[src/rtl/shift_rx.sv]
// shift_rx: serial-to-parallel receiver for the shifter link.
// Rebuilds MSB-first words delimited by an end-of-shift strobe, presents
// them on Q with a valid/ack handshake, and tracks frame alignment.
module shift_rx #(
  parameter int bits = 8
) (
  input  logic            clk,
  input  logic            rst,
  input  logic            en,
  input  logic            sin,
  input  logic            eos,
  input  logic            ack,
  output logic [bits-1:0] Q,
  output logic            valid,
  output logic            sync,
  output logic            ovr,
  output logic            ferr
);

  localparam int CW = $clog2(bits);
  localparam logic [CW-1:0] LAST = CW'(bits - 1);

  // RUN: aligned to frames. HUNT: waiting for an eos to realign.
  typedef enum logic {
    ST_RUN  = 1'b0,
    ST_HUNT = 1'b1
  } state_e;

  state_e          state_q, state_d;
  logic [bits-1:0] sr_q, sr_d;
  logic [CW-1:0]   cnt_q, cnt_d;
  logic [bits-1:0] word_q, word_d;
  logic            valid_q, valid_d;
  logic            ovr_q, ovr_d;
  logic            ferr_q, ferr_d;

  logic [bits-1:0] sr_shifted;
  logic            last_bit;
  logic            word_done;

  assign sr_shifted = {sr_q[bits-2:0], sin};
  assign last_bit   = (cnt_q == LAST);

  // Next-state logic: framing, word capture and the consumer handshake.
  always_comb begin
    // NOTE: every _d starts as its _q so no path leaves a signal unassigned;
    // without these defaults the tool would infer latches.
    state_d   = state_q;
    sr_d      = sr_q;
    cnt_d     = cnt_q;
    word_d    = word_q;
    valid_d   = valid_q;
    ovr_d     = ovr_q;
    ferr_d    = ferr_q;
    word_done = 1'b0;

    if (en) begin
      unique case (state_q)
        ST_RUN: begin
          sr_d = sr_shifted;
          if (eos && last_bit) begin
            // Good word: the last bit goes straight into Q on this edge.
            word_d    = sr_shifted;
            word_done = 1'b1;
            cnt_d     = '0;
          end else if (eos) begin
            // Short frame: drop it, but eos still marks a frame boundary.
            ferr_d = 1'b1;
            cnt_d  = '0;
          end else if (last_bit) begin
            // A full word went by without eos: alignment is lost.
            ferr_d  = 1'b1;
            cnt_d   = '0;
            state_d = ST_HUNT;
          end else begin
            cnt_d = cnt_q + CW'(1);
          end
        end
        ST_HUNT: begin
          // The bit carrying eos closes the unknown frame and is dropped.
          if (eos) begin
            state_d = ST_RUN;
            cnt_d   = '0;
          end
        end
        default: begin
          state_d = ST_HUNT;
          cnt_d   = '0;
        end
      endcase
    end

    // Handshake: a new word always leaves valid set; overwriting an
    // unacknowledged word is an overrun unless it is acked on this edge.
    if (word_done) begin
      valid_d = 1'b1;
      if (valid_q && !ack) begin
        ovr_d = 1'b1;
      end
    end else if (valid_q && ack) begin
      valid_d = 1'b0;
    end
  end

  // State registers with synchronous, highest-priority reset.
  always_ff @(posedge clk) begin
    // NOTE: sequential state uses non-blocking assignments so every flop
    // samples the pre-edge values, independent of statement order.
    if (rst) begin
      state_q <= ST_RUN;
      sr_q    <= '0;
      cnt_q   <= '0;
      word_q  <= '0;
      valid_q <= 1'b0;
      ovr_q   <= 1'b0;
      ferr_q  <= 1'b0;
    end else begin
      state_q <= state_d;
      sr_q    <= sr_d;
      cnt_q   <= cnt_d;
      word_q  <= word_d;
      valid_q <= valid_d;
      ovr_q   <= ovr_d;
      ferr_q  <= ferr_d;
    end
  end

  assign Q     = word_q;
  assign valid = valid_q;
  assign sync  = (state_q == ST_RUN);
  assign ovr   = ovr_q;
  assign ferr  = ferr_q;

endmodule
[config.mk]
export PLATFORM = ihp-sg13g2
export DESIGN_NAME = shift_rx
export DESIGN_NICKNAME = d
export VERILOG_FILES = /design/src/rtl/shift_rx.sv
export SDC_FILE = /design/constraint.sdc
export NUM_CORES = 1
export LEC_CHECK = 0
export ABC_AREA = 1
export BUFFER_PORTS_ARGS = -buffer_cell sg13g2_buf_2
export CAP_MARGIN = 20
export CORE_MARGIN = 20
export CORE_UTILIZATION = 41
export DETAILED_ROUTE_END_ITERATION = 16
export SLEW_MARGIN = 25
export SYNTH_ARGS = -nofsm -noshare
export SYNTH_HDL_FRONTEND = slang
export SYNTH_SLANG_ARGS = --single-unit
[constraint.sdc]
create_clock -name clk -period 1.1 [get_ports clk]
set_clock_uncertainty 0.05 [all_clocks]
set_input_delay 0.055 -clock clk [delete_from_list [all_inputs] [get_ports clk]]
set_output_delay 0.055 -clock clk [all_outputs]
set_load 0.02 [all_outputs]
# Word level (Yosys, flattened, before mapping)
# Cells that the tools add are included.
word_totals:
  in_bits: 6
  output_inout_bits: 12
  wordCells: 40
  regBits: 22
op_classes:
  n_mux: 17
  bitwise_logic: 2
  add_sub_neg: 1
  eq_ne: 2
  reduce_logical: 11
op_table:
  columns: ["operator", "n"]
  rows:
  - ["$mux 3", 4]
  - ["$mux 1", 11]
  - ["$pmux 3 s2", 1]
  - ["$reduce_and 2->1", 3]
  - ["$reduce_and 4->1", 1]
  - ["$reduce_bool 2->1", 2]
  - ["$add 3x1->3 const B", 1]
  - ["$eq 3x3->1 const B", 1]
  - ["$logic_and 1x1->1", 3]
  - ["$reduce_and 3->1", 1]
  - ["$ne 2x2->1 const B", 1]
  - ["$not 1->1", 2]
  - ["$pmux 1 s2", 1]
  - ["$logic_not 1->1", 1]

# Depth between registers and ports, before layout
# Gate-level depths: netlist of run 1.
depth:
  depth_word: 6
  depth_mapped: 6
  mapped_depth_nobuf: 6

# Least setup slack after synthesis of run 1
# OpenSTA, ideal clock, no wires.
synth_timing:
  path_kind: "register to register"
  from: "reg cnt_q[0]"
  to: "reg word_q[6], in the netlist Q[6]"
  required_ps: 930
  path_stages_with_launch: 7
  n_path_buf: 0
  slack_ps: 263
  setup_ps: 120
  period_less_slack_ps: 837
  t_arrival_ps: 667
  path_cell_list: "dfrbpq_1 -> nand2_2 -> nor2b_2 -> nand2_2 -> nor2_2 -> nor2_1 -> nor2_2"
synth_between:
  elab_chain_cells: 3
synth_lines:
  columns: ["element", "line_no", "text"]
  rows:
  - ["from (decl)", "31", "logic [CW-1:0] cnt_q, cnt_d;"]
  - ["from (signal assigned)", "120", "cnt_q <= cnt_d;"]
  - ["$eq 3x3->1", "42", "assign last_bit = (cnt_q == LAST);"]
  - ["$logic_and 1x1->1", "61", "if (eos && last_bit) begin"]
  - ["$reduce_and 3->1 (no line)", null, null]
  - ["to (signal assigned)", "121", "word_q <= word_d;"]
  - ["to (decl)", "32", "logic [bits-1:0] word_q, word_d;"]
# Every way passes these cells.
# A chain may end at the register's enable or synchronous reset.

# Worst setup path after layout of run 1
layout_timing:
  from: "reg state_q"
  to: "reg word_q[1], in the netlist Q[1]"
layout_between:
  elab_chain_cells: 2
layout_lines:
  columns: ["element", "line_no", "text"]
  rows:
  - ["from (decl)", "29", "state_e state_q, state_d;"]
  - ["from (signal assigned)", "118", "state_q <= state_d;"]
  - ["$not 1->1", null, null]
  - ["$reduce_and 3->1 (no line)", null, null]
# Every way passes these cells.

==> results.md, run 1 <==
- Status: complete, no violations
- Yosys top cell by area: dfrbpq_1
- CP endpoint kind: flip-flop
- Post-layout util: 0.5328
- Final GP Congestion: 0.4974
- Area grow syn2layout: 23.31%
- Req. time, crit path: between 1 and 1.5 ns
- Die width: 107.2 um
- Final Non-Filler Cells: ~170
- Synth warn: 1
- Register area share after synthesis: 0.5818
- R2R cell count: 6
- DR iter-0 viols: 31
- Fmax: around 1.1 GHz
- # Max-Cap Violations: 0
- Period utilization: 0.8633
- Slew of the pin with the lowest slew margin: 0.1729 ns
- Die height: about 110 um
- Power density over cell area: 635.4 mW/mm2
- Routed vias: about 830
- Root Buffer Master: buf_2
- Worst Path Max Fanout: 8
- Final #Nets: between 150 and 200
- Core area: between 0.004 and 0.005 mm2
- Metal3 WL: around 1.3 mm
- Reg2Reg Setup Slack: around 0.15 ns
- Overall routing resource usage: 0.03982
- Num CTS Buffers: 5
- Setup CP Type: reg2reg
- Total wire length: between 2 and 3 mm
- R2r endpoint: Q[1]
- Antenna Cells: 0
- Post-route minimum period: between 0.9 and 1 ns
- Reg clk slew, reported paths: about 0.070 ns
- Top layer in use: Metal4
- Worst setup margin: 0.1503 ns
- Skew-Pair Late Insertion Delay: 0.20 ns
- Max stage delay on crit path: 0.21 ns
- Largest net degree at the start of global routing: 9
- DIE AREA: 0.01150 mm2
- DR WL Metal4: around 29 um
- H-tree Lvls: 2
- Synth Instances: roughly 120
- IR drop worst, VDD: approximately 8.5 mV
- Post-Syn Area: around 0.0019 mm2
- # placed instances: 160
- Final Hold Vio Count: 0
- Cell variety after synth: 17
- CTS tree: done
- Max clock buf depth: 2
- Ports: 18
- # Taps: 0
- Initial antenna violation count: 0
- Global-route wire length before repair: roughly 4.8 mm
- Total negative slack: 0 ns
- Pleak: between 100 and 150 nW
- Number of clock sinks: 22
- Data arrival time of the worst path: 0.98 ns
- WL per Instance: between 15 and 20 um
- Postcts setup bufs: 0
- Final hold slack: 0.01713 ns
- Antenna viol nets, final: 0
- DRC errors left: 0
- Share of the synthesized area in the top cell type: 0.5818
- Port Buffers: 17
- RSZ-0062 raised after global routing: no
- Slowest stage cell, crit path: dfrbpq_1
- WL Metal2: 1.528 mm
- Post-CTS Resized: 0
- Max-fanout violation count: 0
- Startpoint Class: flip-flop
- Grt total ovfl: 0
- Slew Viols, Final: 0
- Slew Limit Headroom: 0.9311
- Share of cells above drive strength 1: 0.1893
- Initial Util: 0.4321
- CP Capture Point: Q[1]
- R2r startpoint: state_q
- #FFs+latches synth: 22
- Pre-CTS WS: roughly 0.17 ns
- # setup viols final: 0
- Top cells by area, synth: dfrbpq_1 58%, nor2_1 8.2%, nand2_1 5.9%, a21oi_1 5.9%, o21ai_1 4.4%
- Mapped Avg Cell Area: 15.83 um2
- Rows: 17
- Vias in the first global route: about 820
- Min-Delay Path Class: in2reg
- Final HPWL DP: ~2.3 mm
- Vias per inst: about 4.9
- Worst path cell trace: nor2_2 -> inv_4 -> nor2_2 -> buf_8 -> nor2_1 -> nor2_1
- Crit path from: state_q
- First-pass DRT Iterations: 4
==> metrics by stage <==
stage          cell area, um2  power [mW]
2_1_floorplan            2005       1.179
3_3_place_gp             2195       1.199
3_5_place_dp             2195       1.200
4_1_cts                  2284       1.457
5_1_grt                  2284       1.503
6_report                 2284       1.451
==> synthesized netlist by cell type <==
master    count
tiehi         1
nand2b_1      1
dfrbpq_1     22
nor3_1        1
inv_1        14
a21oi_1      12
nand2_1      15
nor2_2        4
inv_4         2
nor2b_1       3
nand2_2       2
buf_8         1
o21ai_1       9
nand3_1       7
nor2_1       21
nor2b_2       1
buf_1         1
==> per-layer routing <==
layer,vias up,global-route usage
Metal1,465,-
Metal2,356,0.1044
Metal3,8,0.06049
Metal4,0,0
Metal5,-,0
==> state kept, by name, indices dropped and copies added (netlist names) <==
register  flops
valid         1
state_q       1
ovr           1
ferr          1
Q             8
sr_q          7
cnt_q         3
==> cell families (layout without fill, tap and decap cells) <==
family	after synthesis	after routing	share of synthesized area
buffers and inverters	18	49	0.06954
AND/OR/NAND/NOR	55	55	0.2419
flip-flops	22	22	0.5818
AO/OA/AOI/OAI	21	21	0.1028
other	1	22	0.003918
==> worst min path at each step <==
| stage | startpoint | to | slack [ns] | cells after the start |
|---|---|---|---|---|
| after CTS | en | state_q | 0.01 | 3 |
| after global placement | rst | ovr | 0.18 | 2 |
| final | en | state_q | 0.02 | 3 |
| after global routing | en | state_q | 0.004 | 3 |
| after floorplan | rst | ferr | 0.06 | 1 |
| after detailed placement | rst | ovr | 0.18 | 2 |
==> report_power, final <==
group | switching (mW) | internal, mW
combinational | 0.0520 | 0.0292
sequential | 0.00592 | 1.10
clock | 0.170 | 0.0964
total | 0.228 | 1.22
==> final cells by class <==
type,instances,area (um2)
Clock buffer,5,45.36
Tie cell,22,159.7
Sequential cell,22,1078
Multi-Input combinational cell,76,638.7
Clock inverter,2,10.89
Inverter,16,97.98
Timing Repair Buffer,26,254.0
Fill cell,262,2003
==> worst max-delay path, delay by kind of cell (launching register included) <==
family | cells | cell delay, ns
buffers and inverters | 2 | 0.19
and+or+nand+nor | 4 | 0.37
DFF | 1 | 0.21
==> layout by cell type (no fill, tap or decap), drive strengths merged, types with 4 or more instances in the layout <==
master	Yosys	final
nand2	17	17
tiehi	1	22
inv	16	18
buf	2	29
nor2b	4	4
dfrbpq	22	22
a21oi	12	12
nand3	7	7
o21ai	9	9
nor2	25	25
==> timing repair <==
action,4_1_cts,5_1_grt
endpoints found under the hold margin,5,0
hold buffers,2,0
setup endpoints to repair,0,0
Power figures use the tool's default switching activity.
==> inputs of run 2 (changes only) <==
--- a/config.mk
+++ b/config.mk
@@ -11,6 +11,7 @@
 export CORE_MARGIN = 20
 export CORE_UTILIZATION = 41
 export DETAILED_ROUTE_END_ITERATION = 16
+export PLACE_DENSITY = 0.7
 export SLEW_MARGIN = 25
 export SYNTH_ARGS = -nofsm -noshare
 export SYNTH_HDL_FRONTEND = slang
==> results.md, run 2 (synthesis gave the netlist of run 1 again) <==
- Status: complete, no violations (unchanged)
- # Max-Cap Violations: 0 (unchanged)
- RSZ-0062 raised after global routing: no (unchanged)
- Post-route minimum period: 0.9718 ns (was 0.9497 ns)
- CP Capture Point: Q[3] (was Q[1])
- Pre-CTS WS: 0.1593 ns (was 0.1713 ns)
- Buf/Inv on CP: 2 (unchanged)
- Worst setup margin: 0.1282 ns (was 0.1503 ns)
- DR iter-0 viols: 68 (was 31)
- Worst path cell trace: nor2_2 -> inv_4 -> nor2_2 -> buf_4 -> nor2_1 -> nor2_1 (was nor2_2 -> inv_4 -> nor2_2 -> buf_8 -> nor2_1 -> nor2_1)
- Core area: 0.004287 mm2 (unchanged)
- Max stage delay on crit path: 0.21 ns (about the same)
- Data arrival time of the worst path: 1.00 ns (was 0.98 ns)
- Largest net degree at the start of global routing: 9 (unchanged)
- DRC errors left: 0 (unchanged)
- Antenna Cells: 0 (unchanged)
- Most frequent cells in the layout: 23 x buf_2, 22 x dfrbpq_1, 22 x tiehi (was 22 x dfrbpq_1, 22 x tiehi, 22 x buf_2)
- Root Buffer Master: buf_2 (unchanged)
- Setup CP Type: reg2reg (unchanged)
- Port Buffers: 17 (unchanged)
- # setup viols final: 0 (unchanged)
- Pleak: 132.5 nW (was 132.0 nW)
- R2R cell count: 6 (unchanged)
- H-tree Lvls: 2 (unchanged)
- Worst Path Max Fanout: 7 (was 8)
- Ports: 18 (unchanged)
- Top layer in use: Metal4 (unchanged)
- Register area: 0.001078 mm2 (unchanged)
- Crit path from: state_q (unchanged)
- Max-fanout violation count: 0 (unchanged)
- Die width: 107.2 um (unchanged)
- Fillers: 256 (was 262)
- Fmax: 1.029 GHz (was 1.053 GHz)
- Seq pwr share: 0.761 (was 0.760)
- Reg2Reg Setup Slack: 0.13 ns (was 0.15 ns)
- Max clock buf depth: 2 (unchanged)
- Vias per inst: 4.864 (was 4.905)
- Slew of the pin with the lowest slew margin: 0.1690 ns (was 0.1729 ns)
- Power density over cell area: 637.1 mW/mm2 (was 635.4 mW/mm2)
- Area grow syn2layout: 22.92% (was 23.31%)
- Most common cell after layout, fill and taps aside: buf_2
- Skew-Pair Late Insertion Delay: 0.20 ns (about the same)
- Clock power frac: 0.182 (was 0.184)
- WP depth: 6 (unchanged)
- R2r endpoint: Q[3] (was Q[1])
- WL Metal2: 1.709 mm (was 1.528 mm)
- Startpoint Class: flip-flop (unchanged)
- Rows: 17 (unchanged)
- CTS tree: done (unchanged)
- R2r startpoint: state_q (unchanged)
- Number of clock sinks: 22 (unchanged)
- Final Hold Vio Count: 0 (unchanged)
- Slew Limit Headroom: 0.9326 (was 0.9311)
- Req. time, crit path: 1.13 ns (about the same)
- Final #Nets: 175 (unchanged)
- Slew Viols, Final: 0 (unchanged)
- Period utilization: 0.8834 (was 0.8633)
- Reg clk slew, reported paths: 0.07 ns (about the same)
- Routed vias: 822 (was 829)
- Total negative slack: 0 ns (unchanged)
- Crit path max-delay family: simple AND/OR/NAND/NOR gates (unchanged)
- Min-Delay Path Class: in2reg (unchanged)
- Comb pwr share: 0.057 (was 0.056)
- Share of cells above drive strength 1: 0.1953 (was 0.1893)
- Vias in the first global route: 853 (was 817)
- Initial Util: 0.4321 (unchanged)
- Sw frac: 0.1561 (was 0.1570)
- # Taps: 0 (unchanged)
- Global-route wire length before repair: 4.982 mm (was 4.802 mm)
- Final HPWL DP: 2.367 mm (was 2.306 mm)
- IR drop worst, VDD: 2.850 mV (was 8.477 mV)
- Internal power: 1.224 mW (was 1.223 mW)
- CP endpoint kind: flip-flop (unchanged)
- DIE AREA: 0.01150 mm2 (unchanged)
- DR WL Metal4: 33 um (was 29 um)
- Psw: 0.2265 mW (was 0.2279 mW)
- Initial antenna violation count: 0 (unchanged)
- Die height: 107.2 um (unchanged)
- Max reg flops: 8 (unchanged)
- Grt total ovfl: 0 (unchanged)
- Num CTS Buffers: 5 (unchanged)
- Slowest stage cell, crit path: dfrbpq_1 (unchanged)
- Metal3 WL: 1.242 mm (was 1.310 mm)
- Antenna viol nets, final: 0 (unchanged)
- WL per Instance: 17.66 um (was 16.97 um)
- Overall routing resource usage: 0.04225 (was 0.03982)
- Total wire length: 2.985 mm (was 2.868 mm)
- Final GP Congestion: 0.4982 (was 0.4974)
- First-pass DRT Iterations: 4 (unchanged)
- Area of the multi-input gates: 638.7 um2 (unchanged)
## run 2: changes by cell type in the layout (fill, tap and decap cells not counted)
cell and change:
buf_4 +1, buf_2 +1, buf_8 -1, buf_1 -1
## run 2: metrics by stage
step	util	area (um2)	instances	hold slack, ns	power [mW]
2_1_floorplan	-	2005	138	0.05772	1.179
3_3_place_gp	0.5104	2188	160	0.1729	1.199
3_5_place_dp	0.5104	2188	160	0.1828	1.200
4_1_cts	0.5311	2277	169	0.008077	1.460
5_1_grt	0.5311	2277	169	0.01724	1.504
6_report	0.5311	2277	169	0.01944	1.451
## run 2: per-layer routing
metal,vias up,GRT usage
Metal3,9,0.05789
Metal5,-,0
Metal2,346,0.1192
Metal1,467,-
Metal4,0,0
## run 2: tightest hold or removal path, stage by stage
cell     delay (ns)
buf_2          0.05
nor2b_1        0.04
nor2_1         0.06
nor2_1         0.04
## run 2: layout make-up
class	instances	share of cell area
flip-flops and latches	22	0.4733
multi-input cells	76	0.2805
repair buffers	26	0.1084
tie cells	22	0.07012
inverters	16	0.04303
clock buffers	5	0.01992
clock inverters	2	0.004781
## run 2: repair_timing
action                                 in CTS  in global routing
hold buffers                                2                  0
setup buffers                               0                  0
endpoints found under the hold margin       5                  0
gates resized for setup                     0                  0
## run 2: worst min path at each step
stage | cells after the start | start | slack [ns] | to
2_1_floorplan | 1 | rst | 0.06 | ferr
3_3_place_gp | 2 | rst | 0.17 | ovr
3_5_place_dp | 2 | rst | 0.18 | ferr
4_1_cts | 4 | ack | 0.008 | valid
5_1_grt | 4 | ack | 0.02 | valid
6_report | 4 | ack | 0.02 | valid
## run 2: power by group through the flow
stage	registers [mW]	clock network, mW	logic (mW)
2_1_floorplan	1.12	0	0.0544
3_3_place_gp	1.12	0	0.0751
3_5_place_dp	1.12	0	0.0765
4_1_cts	1.10	0.276	0.0812
5_1_grt	1.10	0.308	0.0939
6_report	1.10	0.264	0.0827
==> inputs of run 3 (changes only) <==
--- a/config.mk
+++ b/config.mk
@@ -6,12 +6,12 @@
 export NUM_CORES = 1
 export LEC_CHECK = 0
 export ABC_AREA = 1
-export BUFFER_PORTS_ARGS = -buffer_cell sg13g2_buf_2
 export CAP_MARGIN = 20
 export CORE_MARGIN = 20
 export CORE_UTILIZATION = 41
 export DETAILED_ROUTE_END_ITERATION = 16
-export PLACE_DENSITY = 0.7
+export DONT_BUFFER_PORTS = 1
+export PLACE_DENSITY = 0.66
 export SLEW_MARGIN = 25
 export SYNTH_ARGS = -nofsm -noshare
 export SYNTH_HDL_FRONTEND = slang
==> results.md, run 3 (synthesis gave the netlist of run 1 again) <==
- Ports: 18 (unchanged)
- Root Buffer Master: buf_2 (unchanged)
- Buf/Inv on CP: 2 (unchanged)
- Fmax: 1.041 GHz (was 1.029 GHz)
- Startpoint Class: flip-flop (unchanged)
- Share of cells above drive strength 1: 0.1090 (was 0.1953)
- Grt total ovfl: 0 (unchanged)
- Post-route minimum period: 0.9603 ns (was 0.9718 ns)
- # Taps: 0 (unchanged)
- Area post-placement: 0.002050 mm2 (was 0.002188 mm2)
- Antenna viol nets, final: 0 (unchanged)
- Vias in the first global route: 816 (was 853)
- Worst Path Max Fanout: 8 (was 7)
- DR iter-0 viols: 39 (was 68)
- Reg clk slew, reported paths: 0.06 ns (was 0.07 ns)
- Core area: 0.004287 mm2 (unchanged)
- Number of clock sinks: 22 (unchanged)
- First-pass DRT Iterations: 4 (unchanged)
- Vias per inst: 4.859 (was 4.864)
- Max clock buf depth: 2 (unchanged)
- Worst path cell trace: nor2_2 -> buf_2 -> buf_1 -> nand3_1 -> nand2_1 -> nor2_1 (was nor2_2 -> inv_4 -> nor2_2 -> buf_4 -> nor2_1 -> nor2_1)
- Setup CP Type: reg2reg (unchanged)
- # Max-Cap Violations: 0 (unchanged)
- Num CTS Buffers: 5 (unchanged)
- RSZ-0062 raised after global routing: no (unchanged)
- # placed instances: 144 (was 160)
- Routed vias: 758 (was 822)
- Port Buffers: 0 (was 17)
- Die height: 107.2 um (unchanged)
- WL per Instance: 18.02 um (was 17.66 um)
- Most frequent cells in the layout: 22 x dfrbpq_1, 22 x tiehi, 21 x nor2_1 (was 23 x buf_2, 22 x dfrbpq_1, 22 x tiehi)
- Slew of the pin with the lowest slew margin: 0.1775 ns (was 0.1690 ns)
- # setup viols final: 0 (unchanged)
- Rows: 17 (unchanged)
- Largest net degree at the start of global routing: 9 (unchanged)
- Initial Util: 0.4321 (unchanged)
- Overall routing resource usage: 0.03898 (was 0.04225)
- Total wire length: 2.811 mm (was 2.985 mm)
- CTS tree: done (unchanged)
- Crit path max-delay family: simple AND/OR/NAND/NOR gates (unchanged)
- Fillers: 260 (was 256)
- Final Non-Filler Cells: 156 (was 169)
- Antenna Cells: 0 (unchanged)
- Post-layout util: 0.5108 (was 0.5311)
- Req. time, crit path: 1.14 ns (was 1.13 ns)
- Data arrival time of the worst path: 1.00 ns (about the same)
- Die width: 107.2 um (unchanged)
- Min-Delay Path Class: in2reg (unchanged)
- DIE AREA: 0.01150 mm2 (unchanged)
- Max stage delay on crit path: 0.21 ns (about the same)
- Initial antenna violation count: 0 (unchanged)
- Global-route wire length before repair: 4.701 mm (was 4.982 mm)
- Period utilization: 0.8730 (was 0.8834)
- CP endpoint kind: flip-flop (unchanged)
- Power density over cell area: 662.4 mW/mm2 (was 637.1 mW/mm2)
- Max-fanout violation count: 0 (unchanged)
- Slowest stage cell, crit path: dfrbpq_1 (unchanged)
- Status: complete, no violations (unchanged)
- Final hold slack: 0.01182 ns (was 0.01944 ns)
- Final Hold Vio Count: 0 (unchanged)
- H-tree Lvls: 2 (unchanged)
- Design area: 0.002190 mm2 (was 0.002277 mm2)
- Area grow syn2layout: 18.22% (was 22.92%)
- Slew Viols, Final: 0 (unchanged)
- Final GP Congestion: 0.4795 (was 0.4982)
- Skew-Pair Late Insertion Delay: 0.20 ns (about the same)
- Pre-CTS WS: 0.1294 ns (was 0.1593 ns)
- Worst setup margin: 0.1397 ns (was 0.1282 ns)
- DRC errors left: 0 (unchanged)
- Final Power: 1.451 mW (about the same)
- Final #Nets: 162 (was 175)
- Slew Limit Headroom: 0.9292 (was 0.9326)
- Final HPWL DP: 2.194 mm (was 2.367 mm)
- Total negative slack: 0 ns (unchanged)
- Max reg flops: 8 (unchanged)
- Pleak: 137.3 nW (was 132.5 nW)
- IR drop worst, VDD: 1.870 mV (was 2.850 mV)
## run 3: cell types whose count changed in the layout (fill, tap and decap cells not counted), sizes merged
cell         change
buf             -16
dlygate4sd3      +3
## run 3: area by class of cell
cell class	count	area (um2)	share of cell area
Sequential cell	22	1078	0.4921
Multi-Input combinational cell	76	638.7	0.2916
Tie cell	22	159.7	0.07291
Timing Repair Buffer	13	159.7	0.07291
Inverter	16	97.98	0.04474
Clock buffer	5	45.36	0.02071
Clock inverter	2	10.89	0.004971
## run 3: path summary, 6_finish.rpt
check / from / endpoint / slack (ns) / cells past startpoint
max: state_q / Q[0] / 0.14 / 6
min: eos / Q[4] / 0.01 / 4
max reg2reg: state_q / Q[0] / 0.14 / 6
min reg2reg: sr_q[3] / sr_q[3] / 0.25 / 2
## run 3: tightest hold or removal path, stage by stage
cell,delay [ns]
nand2_2,0.03
nor2_2,0.05
nor2_1,0.06
nor2_1,0.04
## run 3: repair_timing
action,4_1_cts,5_1_grt
endpoints found under the hold margin,8,0
setup endpoints to repair,0,1
setup buffers,0,0
gates resized for setup,0,1
hold buffers,5,0
## run 3: report_power, final
| group | switching (mW) | total [mW] | internal (mW) |
|---|---|---|---|
| Sequential | 0.00763 | 1.11 | 1.10 |
| Clock | 0.168 | 0.265 | 0.0963 |
| Combinational | 0.0479 | 0.0803 | 0.0324 |
## run 3: per-layer routing
| layer | track usage | share of wire | routed length [um] | vias to the layer above |
|---|---|---|---|---|
| Metal2 | 0.1031 | 0.56 | 1583 | 314 |
| Metal3 | 0.05854 | 0.43 | 1201 | 4 |
| Metal4 | 0 | 0.0092 | 26 | 0 |
| Metal5 | 0 | 0 | 0 | - |
| Metal1 | - | - | - | 440 |
